File: src/rtl/mul_div_unit.sv
// ============================================================================
// Module      : mul_div_unit
// Description : Iterative RV32M multiply/divide unit. Converts the operands to
//               magnitudes, runs an unsigned shift-add multiplier or restoring
//               divider for one bit per cycle, then applies the result sign.
//               It asserts busy while working and issues a one-cycle
//               register-file write request when the result is ready.
//               Ports:
//                 clk, reset          clock, synchronous active-high reset
//                 start, funct3       request and operation select
//                 rs1Data, rs2Data    operand A, operand B
//                 rd                  destination register index
//                 busy, done          in-progress flag, one-cycle completion
//                 regWrite, writeReg,
//                 writeData           register-file write port request
// Revision    : 1.0 - initial release
// ============================================================================
`default_nettype none

module mul_div_unit #(
    parameter int WORDSIZE = 32,
    parameter int ADDRSIZE = 5
) (
    input  logic                clk,
    input  logic                reset,
    input  logic                start,
    input  logic [2:0]          funct3,
    input  logic [WORDSIZE-1:0] rs1Data,
    input  logic [WORDSIZE-1:0] rs2Data,
    input  logic [ADDRSIZE-1:0] rd,
    output logic                busy,
    output logic                done,
    output logic                regWrite,
    output logic [ADDRSIZE-1:0] writeReg,
    output logic [WORDSIZE-1:0] writeData
);

    // Counter must be able to hold the value WORDSIZE (finalise step).
    localparam int c_CNT_W = $clog2(WORDSIZE + 1);
    localparam logic [c_CNT_W-1:0] c_last_iter = c_CNT_W'(WORDSIZE);

    localparam logic [1:0] c_st_idle = 2'd0;
    localparam logic [1:0] c_st_run  = 2'd1;
    localparam logic [1:0] c_st_done = 2'd2;

    localparam logic [WORDSIZE-1:0] c_most_neg = {1'b1, {(WORDSIZE-1){1'b0}}};
    localparam logic [WORDSIZE-1:0] c_all_ones = {WORDSIZE{1'b1}};
    localparam logic [WORDSIZE-1:0] c_zero     = {WORDSIZE{1'b0}};

    // ------------------------------------------------------------------
    // State
    // ------------------------------------------------------------------
    logic [1:0]            r_state;
    logic [c_CNT_W-1:0]    r_count;
    // Multiply: {product high, multiplier / product low}.
    // Divide:   {partial remainder, dividend / quotient}.
    // Special cases park their ready-made result in the low half.
    logic [2*WORDSIZE-1:0] r_acc;
    // Multiplicand magnitude (multiply) or divisor magnitude (divide).
    logic [WORDSIZE-1:0]   r_operand;
    logic [2:0]            r_funct3;
    logic                  r_negate;
    logic                  r_special;
    logic [ADDRSIZE-1:0]   r_write_reg;
    logic [WORDSIZE-1:0]   r_write_data;

    // ------------------------------------------------------------------
    // Accept-time decode, evaluated on the live inputs
    // ------------------------------------------------------------------
    logic                w_is_div;
    logic                w_a_signed;
    logic                w_b_signed;
    logic                w_a_neg;
    logic                w_b_neg;
    logic [WORDSIZE-1:0] w_mag_a;
    logic [WORDSIZE-1:0] w_mag_b;
    logic                w_div_zero;
    logic                w_overflow;
    logic                w_special;
    logic [WORDSIZE-1:0] w_special_result;
    logic                w_negate;

    assign w_is_div   = funct3[2];
    // Multiply group: A signed except MULHU; B signed only for MUL/MULH.
    // Divide group: the even encodings (DIV/REM) are signed.
    assign w_a_signed = w_is_div ? ~funct3[0] : (funct3[1:0] != 2'b11);
    assign w_b_signed = w_is_div ? ~funct3[0] : ~funct3[1];
    assign w_a_neg    = w_a_signed & rs1Data[WORDSIZE-1];
    assign w_b_neg    = w_b_signed & rs2Data[WORDSIZE-1];
    assign w_mag_a    = w_a_neg ? (c_zero - rs1Data) : rs1Data;
    assign w_mag_b    = w_b_neg ? (c_zero - rs2Data) : rs2Data;

    assign w_div_zero = w_is_div & (rs2Data == c_zero);
    assign w_overflow = w_is_div & ~funct3[0] & (rs1Data == c_most_neg) &
                        (rs2Data == c_all_ones);
    assign w_special  = w_div_zero | w_overflow;

    // funct3[1] distinguishes remainder (REM/REMU) from quotient (DIV/DIVU).
    always_comb begin
        w_special_result = c_zero;
        if (w_div_zero) begin
            w_special_result = funct3[1] ? rs1Data : c_all_ones;
        end else if (w_overflow) begin
            w_special_result = funct3[1] ? c_zero : rs1Data;
        end
    end

    // Remainder takes the dividend's sign; product and quotient the XOR.
    assign w_negate = (w_is_div & funct3[1]) ? w_a_neg : (w_a_neg ^ w_b_neg);

    // ------------------------------------------------------------------
    // One iteration of the unsigned cores
    // ------------------------------------------------------------------
    logic [WORDSIZE:0]     w_mul_sum;
    logic [WORDSIZE:0]     w_mul_upper;
    logic [2*WORDSIZE-1:0] w_mul_next;
    logic [WORDSIZE:0]     w_div_shift;
    logic                  w_div_ge;
    logic [WORDSIZE-1:0]   w_div_rem;
    logic [2*WORDSIZE-1:0] w_div_next;
    logic [2*WORDSIZE-1:0] w_acc_step;

    // Shift-add: add the multiplicand to the high half when the current
    // multiplier bit is set, then shift the whole accumulator right.
    assign w_mul_sum   = {1'b0, r_acc[2*WORDSIZE-1:WORDSIZE]} + {1'b0, r_operand};
    assign w_mul_upper = r_acc[0] ? w_mul_sum : {1'b0, r_acc[2*WORDSIZE-1:WORDSIZE]};
    assign w_mul_next  = {w_mul_upper, r_acc[WORDSIZE-1:1]};

    // Restoring divide: shift the next dividend bit into the remainder and
    // subtract the divisor if it fits; the fit bit becomes a quotient bit.
    assign w_div_shift = r_acc[2*WORDSIZE-1:WORDSIZE-1];
    assign w_div_ge    = (w_div_shift >= {1'b0, r_operand});
    assign w_div_rem   = w_div_ge ? (w_div_shift[WORDSIZE-1:0] - r_operand)
                                  : w_div_shift[WORDSIZE-1:0];
    assign w_div_next  = {w_div_rem, r_acc[WORDSIZE-2:0], w_div_ge};

    assign w_acc_step  = r_funct3[2] ? w_div_next : w_mul_next;

    // ------------------------------------------------------------------
    // Sign correction and result selection
    // ------------------------------------------------------------------
    logic [2*WORDSIZE-1:0] w_prod;
    logic [WORDSIZE-1:0]   w_mul_result;
    logic [WORDSIZE-1:0]   w_quo;
    logic [WORDSIZE-1:0]   w_rem;
    logic [WORDSIZE-1:0]   w_div_result;
    logic [WORDSIZE-1:0]   w_final;

    assign w_prod       = r_negate ? ({(2*WORDSIZE){1'b0}} - r_acc) : r_acc;
    assign w_mul_result = (r_funct3[1:0] == 2'b00) ? w_prod[WORDSIZE-1:0]
                                                   : w_prod[2*WORDSIZE-1:WORDSIZE];
    assign w_quo        = r_negate ? (c_zero - r_acc[WORDSIZE-1:0]) : r_acc[WORDSIZE-1:0];
    assign w_rem        = r_negate ? (c_zero - r_acc[2*WORDSIZE-1:WORDSIZE])
                                   : r_acc[2*WORDSIZE-1:WORDSIZE];
    assign w_div_result = r_funct3[1] ? w_rem : w_quo;
    assign w_final      = r_special   ? r_acc[WORDSIZE-1:0] :
                          r_funct3[2] ? w_div_result : w_mul_result;

    // ------------------------------------------------------------------
    // Control
    // ------------------------------------------------------------------
    // Special cases still spend their first busy cycle in RUN and leave it
    // at once: the result appears one edge after accept, and busy covers
    // the accept cycle so a second start cannot slip in.
    always_ff @(posedge clk) begin
        if (reset) begin
            r_state      <= c_st_idle;
            r_count      <= '0;
            r_acc        <= '0;
            r_operand    <= '0;
            r_funct3     <= '0;
            r_negate     <= 1'b0;
            r_special    <= 1'b0;
            r_write_reg  <= '0;
            r_write_data <= '0;
        end else begin
            case (r_state)
                c_st_idle: begin
                    if (start) begin
                        r_state     <= c_st_run;
                        r_count     <= '0;
                        r_funct3    <= funct3;
                        r_negate    <= w_negate;
                        r_special   <= w_special;
                        r_write_reg <= rd;
                        if (w_special) begin
                            r_acc     <= {c_zero, w_special_result};
                            r_operand <= c_zero;
                        end else if (w_is_div) begin
                            r_acc     <= {c_zero, w_mag_a};
                            r_operand <= w_mag_b;
                        end else begin
                            r_acc     <= {c_zero, w_mag_b};
                            r_operand <= w_mag_a;
                        end
                    end
                end
                c_st_run: begin
                    // WORDSIZE iterations, then one edge to apply the sign.
                    if (r_special || (r_count == c_last_iter)) begin
                        r_write_data <= w_final;
                        r_state      <= c_st_done;
                    end else begin
                        r_acc   <= w_acc_step;
                        r_count <= r_count + c_CNT_W'(1);
                    end
                end
                c_st_done: begin
                    r_state <= c_st_idle;
                end
                default: begin
                    r_state <= c_st_idle;
                end
            endcase
        end
    end

    // ------------------------------------------------------------------
    // Outputs (decoded from registers only)
    // ------------------------------------------------------------------
    assign busy      = (r_state != c_st_idle);
    assign done      = (r_state == c_st_done);
    assign regWrite  = done && (r_write_reg != '0);
    assign writeReg  = r_write_reg;
    assign writeData = r_write_data;

endmodule

`default_nettype wire

File: config.mk
export PLATFORM = ihp-sg13g2
export DESIGN_NAME = mul_div_unit
export DESIGN_NICKNAME = d
export VERILOG_FILES = /design/src/rtl/mul_div_unit.sv
export SDC_FILE = /design/constraint.sdc
export NUM_CORES = 1
export LEC_CHECK = 0
export BUFFER_PORTS_ARGS = -buffer_cell sg13g2_buf_4
export CAP_MARGIN = 20
export CORE_MARGIN = 18
export CORE_UTILIZATION = 50
export DETAILED_ROUTE_END_ITERATION = 6
export GPL_ROUTABILITY_DRIVEN = 0
export PLACE_DENSITY = 0.68
export REMOVE_ABC_BUFFERS = 1
export SYNTH_ARGS = -nofsm -noshare
export SYNTH_HDL_FRONTEND = slang
export SYNTH_SLANG_ARGS = --single-unit
File: constraint.sdc
create_clock -name clk -period 2.9 [get_ports clk]
set_input_delay 0.145 -clock clk [delete_from_list [all_inputs] [get_ports clk]]
set_output_delay 0.145 -clock clk [all_outputs]
set_load 0.01 [all_outputs]
==> results.md, run 1 <==
- Transition time of the tightest slew-check pin: 470 ps
- Final critical path time including I/O delays and setup: 2630 ps
- Initial cell density of the core: 50.9%
- Violations in the final reports: max-fanout violations
- Slowest cell delay on critical path: 220 ps
- Number of max-fanout violations in the final report: 1
- Area of the multi-input gates: 0.0191 mm²
- Via-to-Cell Ratio: 6.53
- First-pass GRT wire length: 115000 µm
- Post-detailed-route wirelength per cell: 27.9 µm
- Relative slew slack: 81.3%
- P_leak: 1.79 µW
- Period utilisation layout: 90.7%
- Commonest non-fill, non-tap cell in the layout: sg13g2_nor2_1
- Register Area: 0.00715 mm²
- Main synth FF type: sg13g2_dfrbpq_1
- Metal2 routing resource usage after global routing: 29.6%
- Fraction of final layout cells with drive strength greater than 1: 9.01%
- Area of the mapped netlist: 0.0301 mm²
- Syn Inst Count: 2451
- Number of H-tree branching levels: 5
- DRC: 0
- Number of cell rows: 64
- CP Data Arrival Time: 2870 ps
- Cell with the biggest individual delay on the critical path: sg13g2_dfrbpq_1
- Hold Crit Class: primary input to register
- Hold Vio Cnt, Final: 0
- Final number of max-transition violations: 0
- Seq/Total Area, Yosys: 23.7%
- Critical path fanouts, max: 8
- Half-perimeter wire length after placement: 61500 µm
- Starting DRT DRC Count: 1493
- CTS max path bufs: 3
- Source of the worst hold timing path: rs1Data[30]
- Nature of the critical path endpoint: register
- Tightest hold margin: 83.5 ps
- Category of the worst setup path launch point: register
- Count of inserted tapcells: 0
- Residual overflow from global routing: 0
- Overall fraction of global-route tracks in use: 12.2%
- Final setup violation count: 0
- Area enclosed by the die boundary: 0.0792 mm²
- Quantity of I/O buffers inserted on ports: 114
- Number of sinks handled by clock tree synthesis: 146
- Number of resized instances in the post-cts repair step: 0
- Worst-case reg-to-reg path depth: 15
- 1st-pass router iterations: 5
- First element of the critical path: r_acc[33]
- Number of inserted diodes: 0
- Via count of the first global-routing pass: 17000
- Total of warnings raised by yosys: 1
- Filler-free cell count of the finished design: 2698
- Most Crowded Layer GR: Metal2
- Total detailed-routing wirelength: 75200 µm
- Number of distinct standard cells referenced by the synthesized netlist: 42
- Relative area change from synthesis to final layout: 9.92%
- Number of top-level design ports: 115
- Height of the die: 281 µm
- Number of nets in the layout: 2761
- Critical setup path kind: register to register
- Total of fill cells in the finished design: 3476
- Placed Cells incl. Taps: 2623
- Number of buffers created by CTS: 49
- Worst Hold Depth: 4
- Most frequent cells in the layout: 260 x sg13g2_nor2_1, 247 x sg13g2_buf_1, 244 x sg13g2_o21ai_1
- Highest ir drop seen on vdd: 10700 µV
- Clock latency at the later pin of the worst-skew pair: 390 ps
- GRT Metal4 Usage: 0.427%
- Status: complete, but fails checks
- Floorplan die width: 281 µm
- Required time of the critical path: 3140 ps
- Worst R2R Start: r_acc[33]
- Root cell of the clock tree: sg13g2_buf_8
- Max Clk Rate: 380 MHz
- Critical path cell sequence: buf_1 -> or2_1 -> a221oi_1 -> or2_1 -> a221oi_1 -> a21o_2 -> a22oi_1 -> buf_1 -> o21ai_1 -> nand3_1 -> nand4_1 -> a21oi_1 -> a21oi_2 -> mux2_1 -> nand4_1
- Final setup skew: 16.8 ps
- Max-capacitance violation count: 0
- Vias after detailed routing: 17600
- Metal3 Resource Use GR: 19.8%
- Placeable core area: 0.0592 mm²
- Power per unit of standard cell area: 210 mW/mm²
- Number of synthesized register bits: 146
- Clock input transition at the sequential cells of the worst setup and hold paths: 30 ps
- Avg Cell Area, Syn: 12.3 µm²
- Post-route ant nets: 0
- Pin count of the biggest net entering global routing: 17
- Initial antenna violation count: 0
- TritonCTS clock tree: built
state kept, by name (all words and copies together), names as in the netlist:
signal     flops
r_acc         64
r_count        6
r_funct3       3
r_negate       1
r_operand     32
r_special      1
r_state        2
writeData     32
writeReg       5
metrics by stage:
| step | area [µm²] | util (%) | total power [µW] | TNS [ps] | setup WS [ps] |
|---|---|---|---|---|---|
| 2_1_floorplan | 27800 | - | 3950 | -15500 | -643 |
| 3_3_place_gp | 31300 | 52.9 | 4450 | 0 | 75.4 |
| 3_5_place_dp | 31300 | 52.9 | 4470 | 0 | 70.1 |
| 4_1_cts | 33100 | 55.9 | 6930 | 0 | 250 |
| 5_1_grt | 33100 | 55.9 | 7240 | -31.2 | -24.8 |
| 6_report | 33100 | 55.9 | 6950 | 0 | 269 |
final cells by class:
type                    instances  area share (%)
inverters                      81            1.36
repair buffers                380            11.2
clock buffers                  49            4.54
multi-input cells            1882            57.8
clock inverters                14           0.230
flip-flops and latches        146            21.6
tie cells                     146            3.20
cell families (layout without fill, tap and decap cells):
| group | Yosys count | after routing | synth area share [%] |
|---|---|---|---|
| AO/OA/AOI/OAI | 632 | 632 | 21.1 |
| XOR/XNOR | 226 | 226 | 10.9 |
| buffers and inverters | 422 | 524 | 12.7 |
| flip-flops | 146 | 146 | 23.7 |
| multiplexers | 52 | 52 | 3.14 |
| other | 1 | 146 | 0.0241 |
| AND/OR/NAND/NOR | 972 | 972 | 28.4 |
worst max-delay path, delay by kind of cell (launching register included):
kind / cells / cell delay (ps)
compound gates: 7 / 1070
simple gates: 5 / 720
buf+inv: 2 / 330
flops: 1 / 220
mux: 1 / 150
power by group:
| group | internal [µW] | switching (µW) |
|---|---|---|
| sequential | 2860 | 118 |
| combinational | 618 | 908 |
| clock | 1650 | 794 |
| total | 5130 | 1820 |
timing repair:
item,4_1_cts,5_1_grt
setup endpoints to repair,0,7
endpoints found under the hold margin,7,0
hold buffers,10,0
setup buffers,0,2
routing by layer:
| layer | vias up | wire (µm) |
|---|---|---|
| Metal5 | - | 51 |
| Metal4 | 9 | 5010 |
| Metal3 | 732 | 34200 |
| Metal2 | 8178 | 35900 |
| Metal1 | 8696 | - |
cells in the mapped netlist, drive strengths merged (45+ instances only):
cell,n,area [µm²]
buf,341,3360
nor2,272,2020
a21oi,252,2370
nand2,245,1800
o21ai,244,2210
xnor2,166,2410
dfrbpq,146,7150
inv,81,450
nor3,79,826
nand3,78,708
nand2b,70,646
a221oi,60,871
xor2,60,871
mux2,52,945
nor2b,45,412
path summary, 6_finish.rpt:
| check | slack (ps) | to |
|---|---|---|
| min | 80 | r_operand[31] |
| max | 270 | r_acc[54] |
| max reg2reg | 270 | r_acc[54] |
| min reg2reg | 310 | writeData[17] |
(Power assumes the default switching activity.)
==> run 2, diff against run 1 <==
--- a/config.mk
+++ b/config.mk
@@ -7,11 +7,14 @@
 export LEC_CHECK = 0
 export BUFFER_PORTS_ARGS = -buffer_cell sg13g2_buf_4
 export CAP_MARGIN = 20
+export CELL_PAD_IN_SITES_DETAIL_PLACEMENT = 1
+export CELL_PAD_IN_SITES_GLOBAL_PLACEMENT = 2
 export CORE_MARGIN = 18
-export CORE_UTILIZATION = 50
+export CORE_UTILIZATION = 39
+export CTS_CLUSTER_SIZE = 5
 export DETAILED_ROUTE_END_ITERATION = 6
 export GPL_ROUTABILITY_DRIVEN = 0
-export PLACE_DENSITY = 0.68
+export PLACE_DENSITY_LB_ADDON = 0.1
 export REMOVE_ABC_BUFFERS = 1
 export SYNTH_ARGS = -nofsm -noshare
 export SYNTH_HDL_FRONTEND = slang
==> run 2 against run 1 <==
The run still ends with max-fanout violations unresolved; combinational power increased by 3%; setup slack worse by 37 ps; global-route usage fell by 0.64 points; cell area grew 2.2%; routed wire length is 16% higher; clock skew rose by 2.9 ps; via count decreased by 2.5%; maximum frequency down 1.4%; clock-buffer cell count did not move; critical path depth shrank 1; die area up 24%; sequential power hardly changed; critical endpoint is now r_acc[62]; highest routed layer unchanged.
==> results.md, run 2 (synthesis results as in run 1) <==
- Status: complete, but fails checks
- Violations in the final reports: max-fanout violations
- Pin count of the biggest net entering global routing: 17
- First-pass GRT wire length: 132000 µm
- Highest ir drop seen on vdd: 11100 µV
- Post-detailed-route wirelength per cell: 32.2 µm
- Quantity of I/O buffers inserted on ports: 114
- Count of inserted tapcells: 0
- Hold Vio Cnt, Final: 0
- Clock latency at the later pin of the worst-skew pair: 310 ps
- Internal: 5940 µW
- First element of the critical path: r_acc[33]
- Number of max-fanout violations in the final report: 1
- Commonest non-fill, non-tap cell in the layout: sg13g2_nor2_1
- Height of the die: 314 µm
- Unrepaired setup endpoints after global routing: no
- Critical setup path kind: register to register
- Floorplan die width: 314 µm
- Worst Hold Depth: 3
- Hold Crit Class: primary input to register
- Worst reg2reg setup slack: 230 ps
- Root cell of the clock tree: sg13g2_buf_16
- Source of the worst hold timing path: funct3[0]
- Worst-case reg-to-reg path depth: 14
- CP Data Arrival Time: 2850 ps
- Slowest cell delay on critical path: 250 ps
- Number of nets in the layout: 2768
- Number of buffers created by CTS: 49
- Post-route ant nets: 0
- P_leak: 2.58 µW
- Top layer reached by signal wires: Metal5
- Initial antenna violation count: 0
- Net switching power of the design: 2000 µW
- Number of inserted diodes: 0
- Max Clk Rate: 375 MHz
- Number of H-tree branching levels: 5
- Starting DRT DRC Count: 994
- Worst flop-to-flop path endpoint: r_acc[62]
- Most frequent cells in the layout: 260 x sg13g2_nor2_1, 254 x sg13g2_buf_1, 244 x sg13g2_o21ai_1
- Hold worst-path end: r_funct3[0]
- Comb pwr share: 19.9%
- 1st-pass router iterations: 6
- Final setup skew: 19.7 ps
- Power share of the sequential group: 37.4%
- Wire length on Metal2: 44300 µm
- Power per unit of standard cell area: 235 mW/mm²
- Number of sinks handled by clock tree synthesis: 146
- Number of top-level design ports: 115
- Final critical path time including I/O delays and setup: 2670 ps
- Via-to-Cell Ratio: 6.35
- Fraction of final layout cells with drive strength greater than 1: 9.13%
- Relative area change from synthesis to final layout: 12.3%
- WL Metal4: 2670 µm
- Register with the most flip-flops: r_acc
- TritonCTS clock tree: built
- Critical path fanouts, max: 7
- Area enclosed by the die boundary: 0.0985 mm²
- Max-capacitance violation count: 0
- Area post-placement: 0.0314 mm²
- Period utilisation layout: 92.0%
- Half-perimeter wire length after placement: 72200 µm
- Nature of the critical path endpoint: register
- Residual overflow from global routing: 0
- DRC: 0
- CTS max path bufs: 3
- Number of flip-flops under the largest register name: 64
- Total power draw: 7950 µW
- Post-Route Setup TNS: 0 ps
- Clk network pwr share: 42.7%
- Detail Route Metal3 WL: 40300 µm
- Total detailed-routing wirelength: 87200 µm
- Worst R2R Start: r_acc[33]
- Vias after detailed routing: 17200
- Number of cell rows: 73
- Summed area of non-filler cells in the final layout: 0.0338 mm²
- Critical path cell sequence: buf_1 -> and2_1 -> a221oi_1 -> or2_1 -> and2_1 -> o21ai_1 -> a22oi_1 -> nand3b_1 -> a221oi_1 -> or4_1 -> a22oi_1 -> o21ai_1 -> nand4_1 -> nand3_1
- Placeable core area: 0.0766 mm²
- Relative slew slack: 75.0%
- Switching power share of the total: 25.2%
- Category of the worst setup path launch point: register
- Clock input transition at the sequential cells of the worst setup and hold paths: 20 ps
- Final setup violation count: 0
- Cell with the biggest individual delay on the critical path: sg13g2_dfrbpq_1
- Number of resized instances in the post-cts repair step: 0
- Initial cell density of the core: 39.3%
- Required time of the critical path: 3080 ps
- Transition time of the tightest slew-check pin: 628 ps
- Final number of max-transition violations: 0
- Overall fraction of global-route tracks in use: 11.6%
- Via count of the first global-routing pass: 18000
-- run 2: worst max-delay path by stage --
| stage | to | depth (start not counted) |
|---|---|---|
| 2_1_floorplan | r_acc[62] | 9 |
| 3_3_place_gp | r_acc[31] | 14 |
| 3_5_place_dp | r_acc[31] | 14 |
| 4_1_cts | r_acc[62] | 14 |
| 5_1_grt | r_acc[62] | 14 |
| 6_report | r_acc[62] | 14 |
-- run 2: power groups by stage --
stage / Sequential, µW / Combinational [µW] / Clock (µW)
floorplan: 2990 / 963 / 0
global placement: 2990 / 1530 / 0
detailed placement: 2990 / 1560 / 0
CTS: 2970 / 1570 / 3430
global route: 2980 / 1760 / 3540
finish: 2970 / 1580 / 3400
-- run 2: routing by layer --
metal,global-route usage [%],up-vias
Metal1,-,8700
Metal2,27.2,8132
Metal3,19.4,335
Metal4,0.492,2
Metal5,0,-
-- run 2: per-stage QoR --
stage	hold WS [ps]	worst slack [ps]	instances	util [%]
after global routing	94.7	22.2	2705	44.2
final	98.5	232	2705	44.2
after CTS	68.9	160	2702	44.2
after floorplan	198	-643	2255	-
after global placement	301	-209	2633	41.0
after detailed placement	305	-209	2633	41.0
-- run 2: final cells by class --
cell class | instances | area, µm²
clock buffers | 49 | 2220
flip-flops and latches | 146 | 7150
clock inverters | 14 | 76.2
fillers | 5683 | 42700
inverters | 81 | 450
tie cells | 146 | 1060
repair buffers | 387 | 3730
multi-input cells | 1882 | 19100
-- run 2: what timing repair did --
action                                  CTS  global route
hold buffers                              6             0
setup buffers                             0             3
endpoints found under the hold margin     8             0
endpoints found under the setup margin    0            13
-- run 2: worst max-delay path, delay by kind of cell, from the launching register on --
family	cells	cell delay, ps
AOI/OAI and AO/OA	6	1030
and+or+nand+nor	7	1020
DFF	1	250
buffers and inverters	1	220
==> run 3, diff against run 2 <==
==> constraint.sdc (replaced) <==
create_clock -name clk -period 2.5 [get_ports clk]
set_input_delay 0.125 -clock clk [delete_from_list [all_inputs] [get_ports clk]]
set_output_delay 0.125 -clock clk [all_outputs]
set_load 0.01 [all_outputs]
==> run 3 against run 2 <==
The run still ends with max-fanout violations unresolved; routed wire length increased by 2.7%; largest cell class unchanged; total power increased by 17%; sequential cell count unchanged; first-iteration DRC count increased by 12%; setup slack got worse by 170 ps; hold slack improved by 15 ps; sequential power increased by 15%; register-to-register slack got worse by 170 ps.
==> results.md, run 3 (synthesis results as in run 1) <==
- Status: complete, but fails checks
- Violations in the final reports: max-fanout violations
- Max-capacitance violation count: 0
- Power per unit of standard cell area: 268 mW/mm²
- Number of buffers created by CTS: 49
- Source of the worst hold timing path: funct3[2]
- Vias after detailed routing: 17600
- Critical setup path kind: register to register
- Residual overflow from global routing: 0
- Critical path fanouts, max: 7
- Post-route ant nets: 0
- Final critical path time including I/O delays and setup: 2430 ps
- Final setup skew: 8.76 ps
- Period utilisation layout: 97.4%
- Total of fill cells in the finished design: 5755
- Relative slew slack: 81.7%
- CTS max path bufs: 3
- Total detailed-routing wirelength: 89500 µm
- Height of the die: 314 µm
- Initial antenna violation count: 0
- Required time of the critical path: 2690 ps
- Category of the worst setup path launch point: register
- Final setup violation count: 0
- Most frequent cells in the layout: 315 x sg13g2_buf_1, 259 x sg13g2_nor2_1, 244 x sg13g2_o21ai_1
- Placeable core area: 0.0766 mm²
- Half-perimeter wire length after placement: 74000 µm
- Root cell of the clock tree: sg13g2_buf_16
- Overall fraction of global-route tracks in use: 11.8%
- CP Data Arrival Time: 2620 ps
- Via count of the first global-routing pass: 18500
- Worst-case reg-to-reg path depth: 14
- Initial cell density of the core: 39.3%
- Area enclosed by the die boundary: 0.0985 mm²
- Number of max-fanout violations in the final report: 1
- Highest ir drop seen on vdd: 7030 µV
- Fraction of final layout cells with drive strength greater than 1: 10.6%
- Post-detailed-route wirelength per cell: 32.0 µm
- Starting DRT DRC Count: 1116
- Number of nets in the layout: 2862
- Number of cell rows: 73
- Hold worst-path end: r_acc[27]
- Hold Crit Class: primary input to register
- Worst Hold Depth: 5
- Number of inserted diodes: 0
- Nature of the critical path endpoint: register
- Quantity of I/O buffers inserted on ports: 114
- Relative area change from synthesis to final layout: 15.2%
- First-pass GRT wire length: 135000 µm
- Count of inserted tapcells: 0
- Number of flip-flops under the largest register name: 64
- 1st-pass router iterations: 5
- DRC: 0
- Clock input transition at the sequential cells of the worst setup and hold paths: 20 ps
- P_leak: 2.52 µW
- Transition time of the tightest slew-check pin: 458 ps
- Final core area utilization: 45.3%
- Via-to-Cell Ratio: 6.27
- Setup slack at placement: -528 ps
- Number of top-level design ports: 115
- Worst flop-to-flop path endpoint: r_acc[59]
- Unrepaired setup endpoints after global routing: yes
- Clock latency at the later pin of the worst-skew pair: 300 ps
- Hold Vio Cnt, Final: 0
- Register with the most flip-flops: r_acc
- Max Clk Rate: 411 MHz
- Pin count of the biggest net entering global routing: 17
- TritonCTS clock tree: built
- Number of H-tree branching levels: 5
- Worst R2R Start: r_acc[42]
- Floorplan die width: 314 µm
- Number of sinks handled by clock tree synthesis: 146
- Total power draw: 9310 µW
- Worst reg2reg setup slack: 70 ps
- Final critical-path setup slack: 65.6 ps
- Final number of max-transition violations: 0
- Commonest non-fill, non-tap cell in the layout: sg13g2_buf_1
run 3: changes by cell type in the layout (fill, tap and decap cells not counted), moves of 2 or more:
cell             delta
sg13g2_dfrbpq_2     +8
sg13g2_buf_4        +8
sg13g2_a21oi_2      +2
sg13g2_buf_2       +23
sg13g2_buf_1       +61
sg13g2_dfrbpq_1     -8
sg13g2_a21oi_1      -2
sg13g2_buf_8        +2
run 3: where the power goes:
part           total [µW]  switching [µW]  internal [µW]
Combinational        1960            1190            771
Sequential           3410            90.7           3320
Clock                3940            1080           2850
Total                9310            2360           6940
run 3: worst max-delay path by stage:
stage / from / end / slack, ps
after floorplan: r_state[0] / r_acc[62] / -1040
after global placement: rs2Data[0] / r_acc[31] / -450
after detailed placement: rs2Data[0] / r_acc[31] / -530
after CTS: r_acc[36] / r_acc[59] / 1
after global routing: r_acc[32] / r_acc[52] / -70
final: r_acc[42] / r_acc[59] / 70
run 3: area by class of cell:
cell class                      count  area [µm²]  share of cell area (%)
Clock buffer                       49        2220                    6.40
Clock inverter                     14        76.2                   0.220
Inverter                           81         452                    1.30
Multi-Input combinational cell   1882       19200                    55.3
Sequential cell                   146        7170                    20.7
Tie cell                          146        1060                    3.05
Timing Repair Buffer              481        4550                    13.1
run 3: worst max-delay path, stage by stage (launching register included):
cell and delay (ps):
sg13g2_dfrbpq_2 230, sg13g2_or2_1 130, sg13g2_a221oi_1 150, sg13g2_o21ai_1 150
sg13g2_or3_1 160, sg13g2_a21o_2 150, sg13g2_a22oi_1 130, sg13g2_nand3b_1 110
sg13g2_buf_4 110, sg13g2_a221oi_1 90, sg13g2_or4_1 230, sg13g2_a22oi_1 220
sg13g2_xnor2_1 150, sg13g2_mux2_1 190, sg13g2_a21o_1 120
run 3: per-layer routing:
metal	routed length [µm]	GRT usage, %	vias up
Metal2	45100	28.0	8253
Metal5	2	0	-
Metal1	-	-	8902
Metal4	3290	0.375	2
Metal3	41100	19.6	396
run 3: metrics by stage:
step | hold slack (ps) | std cells | cell area (µm²) | TNS (ps)
floorplan | 178 | 2255 | 27800 | -51590
global placement | 297 | 2713 | 32100 | -466
detailed placement | 304 | 2713 | 32100 | -732
CTS | 67.7 | 2782 | 34500 | 0
global route | 104 | 2799 | 34700 | -240
finish | 113 | 2799 | 34700 | 0
run 3: timing repair:
item | CTS | global route
setup buffers | 0 | 17
hold buffers | 6 | 0
setup endpoints to repair | 3 | 25
endpoints found under the hold margin | 6 | 0
resized for setup | 1 | 28
pin swaps | 1 | 20
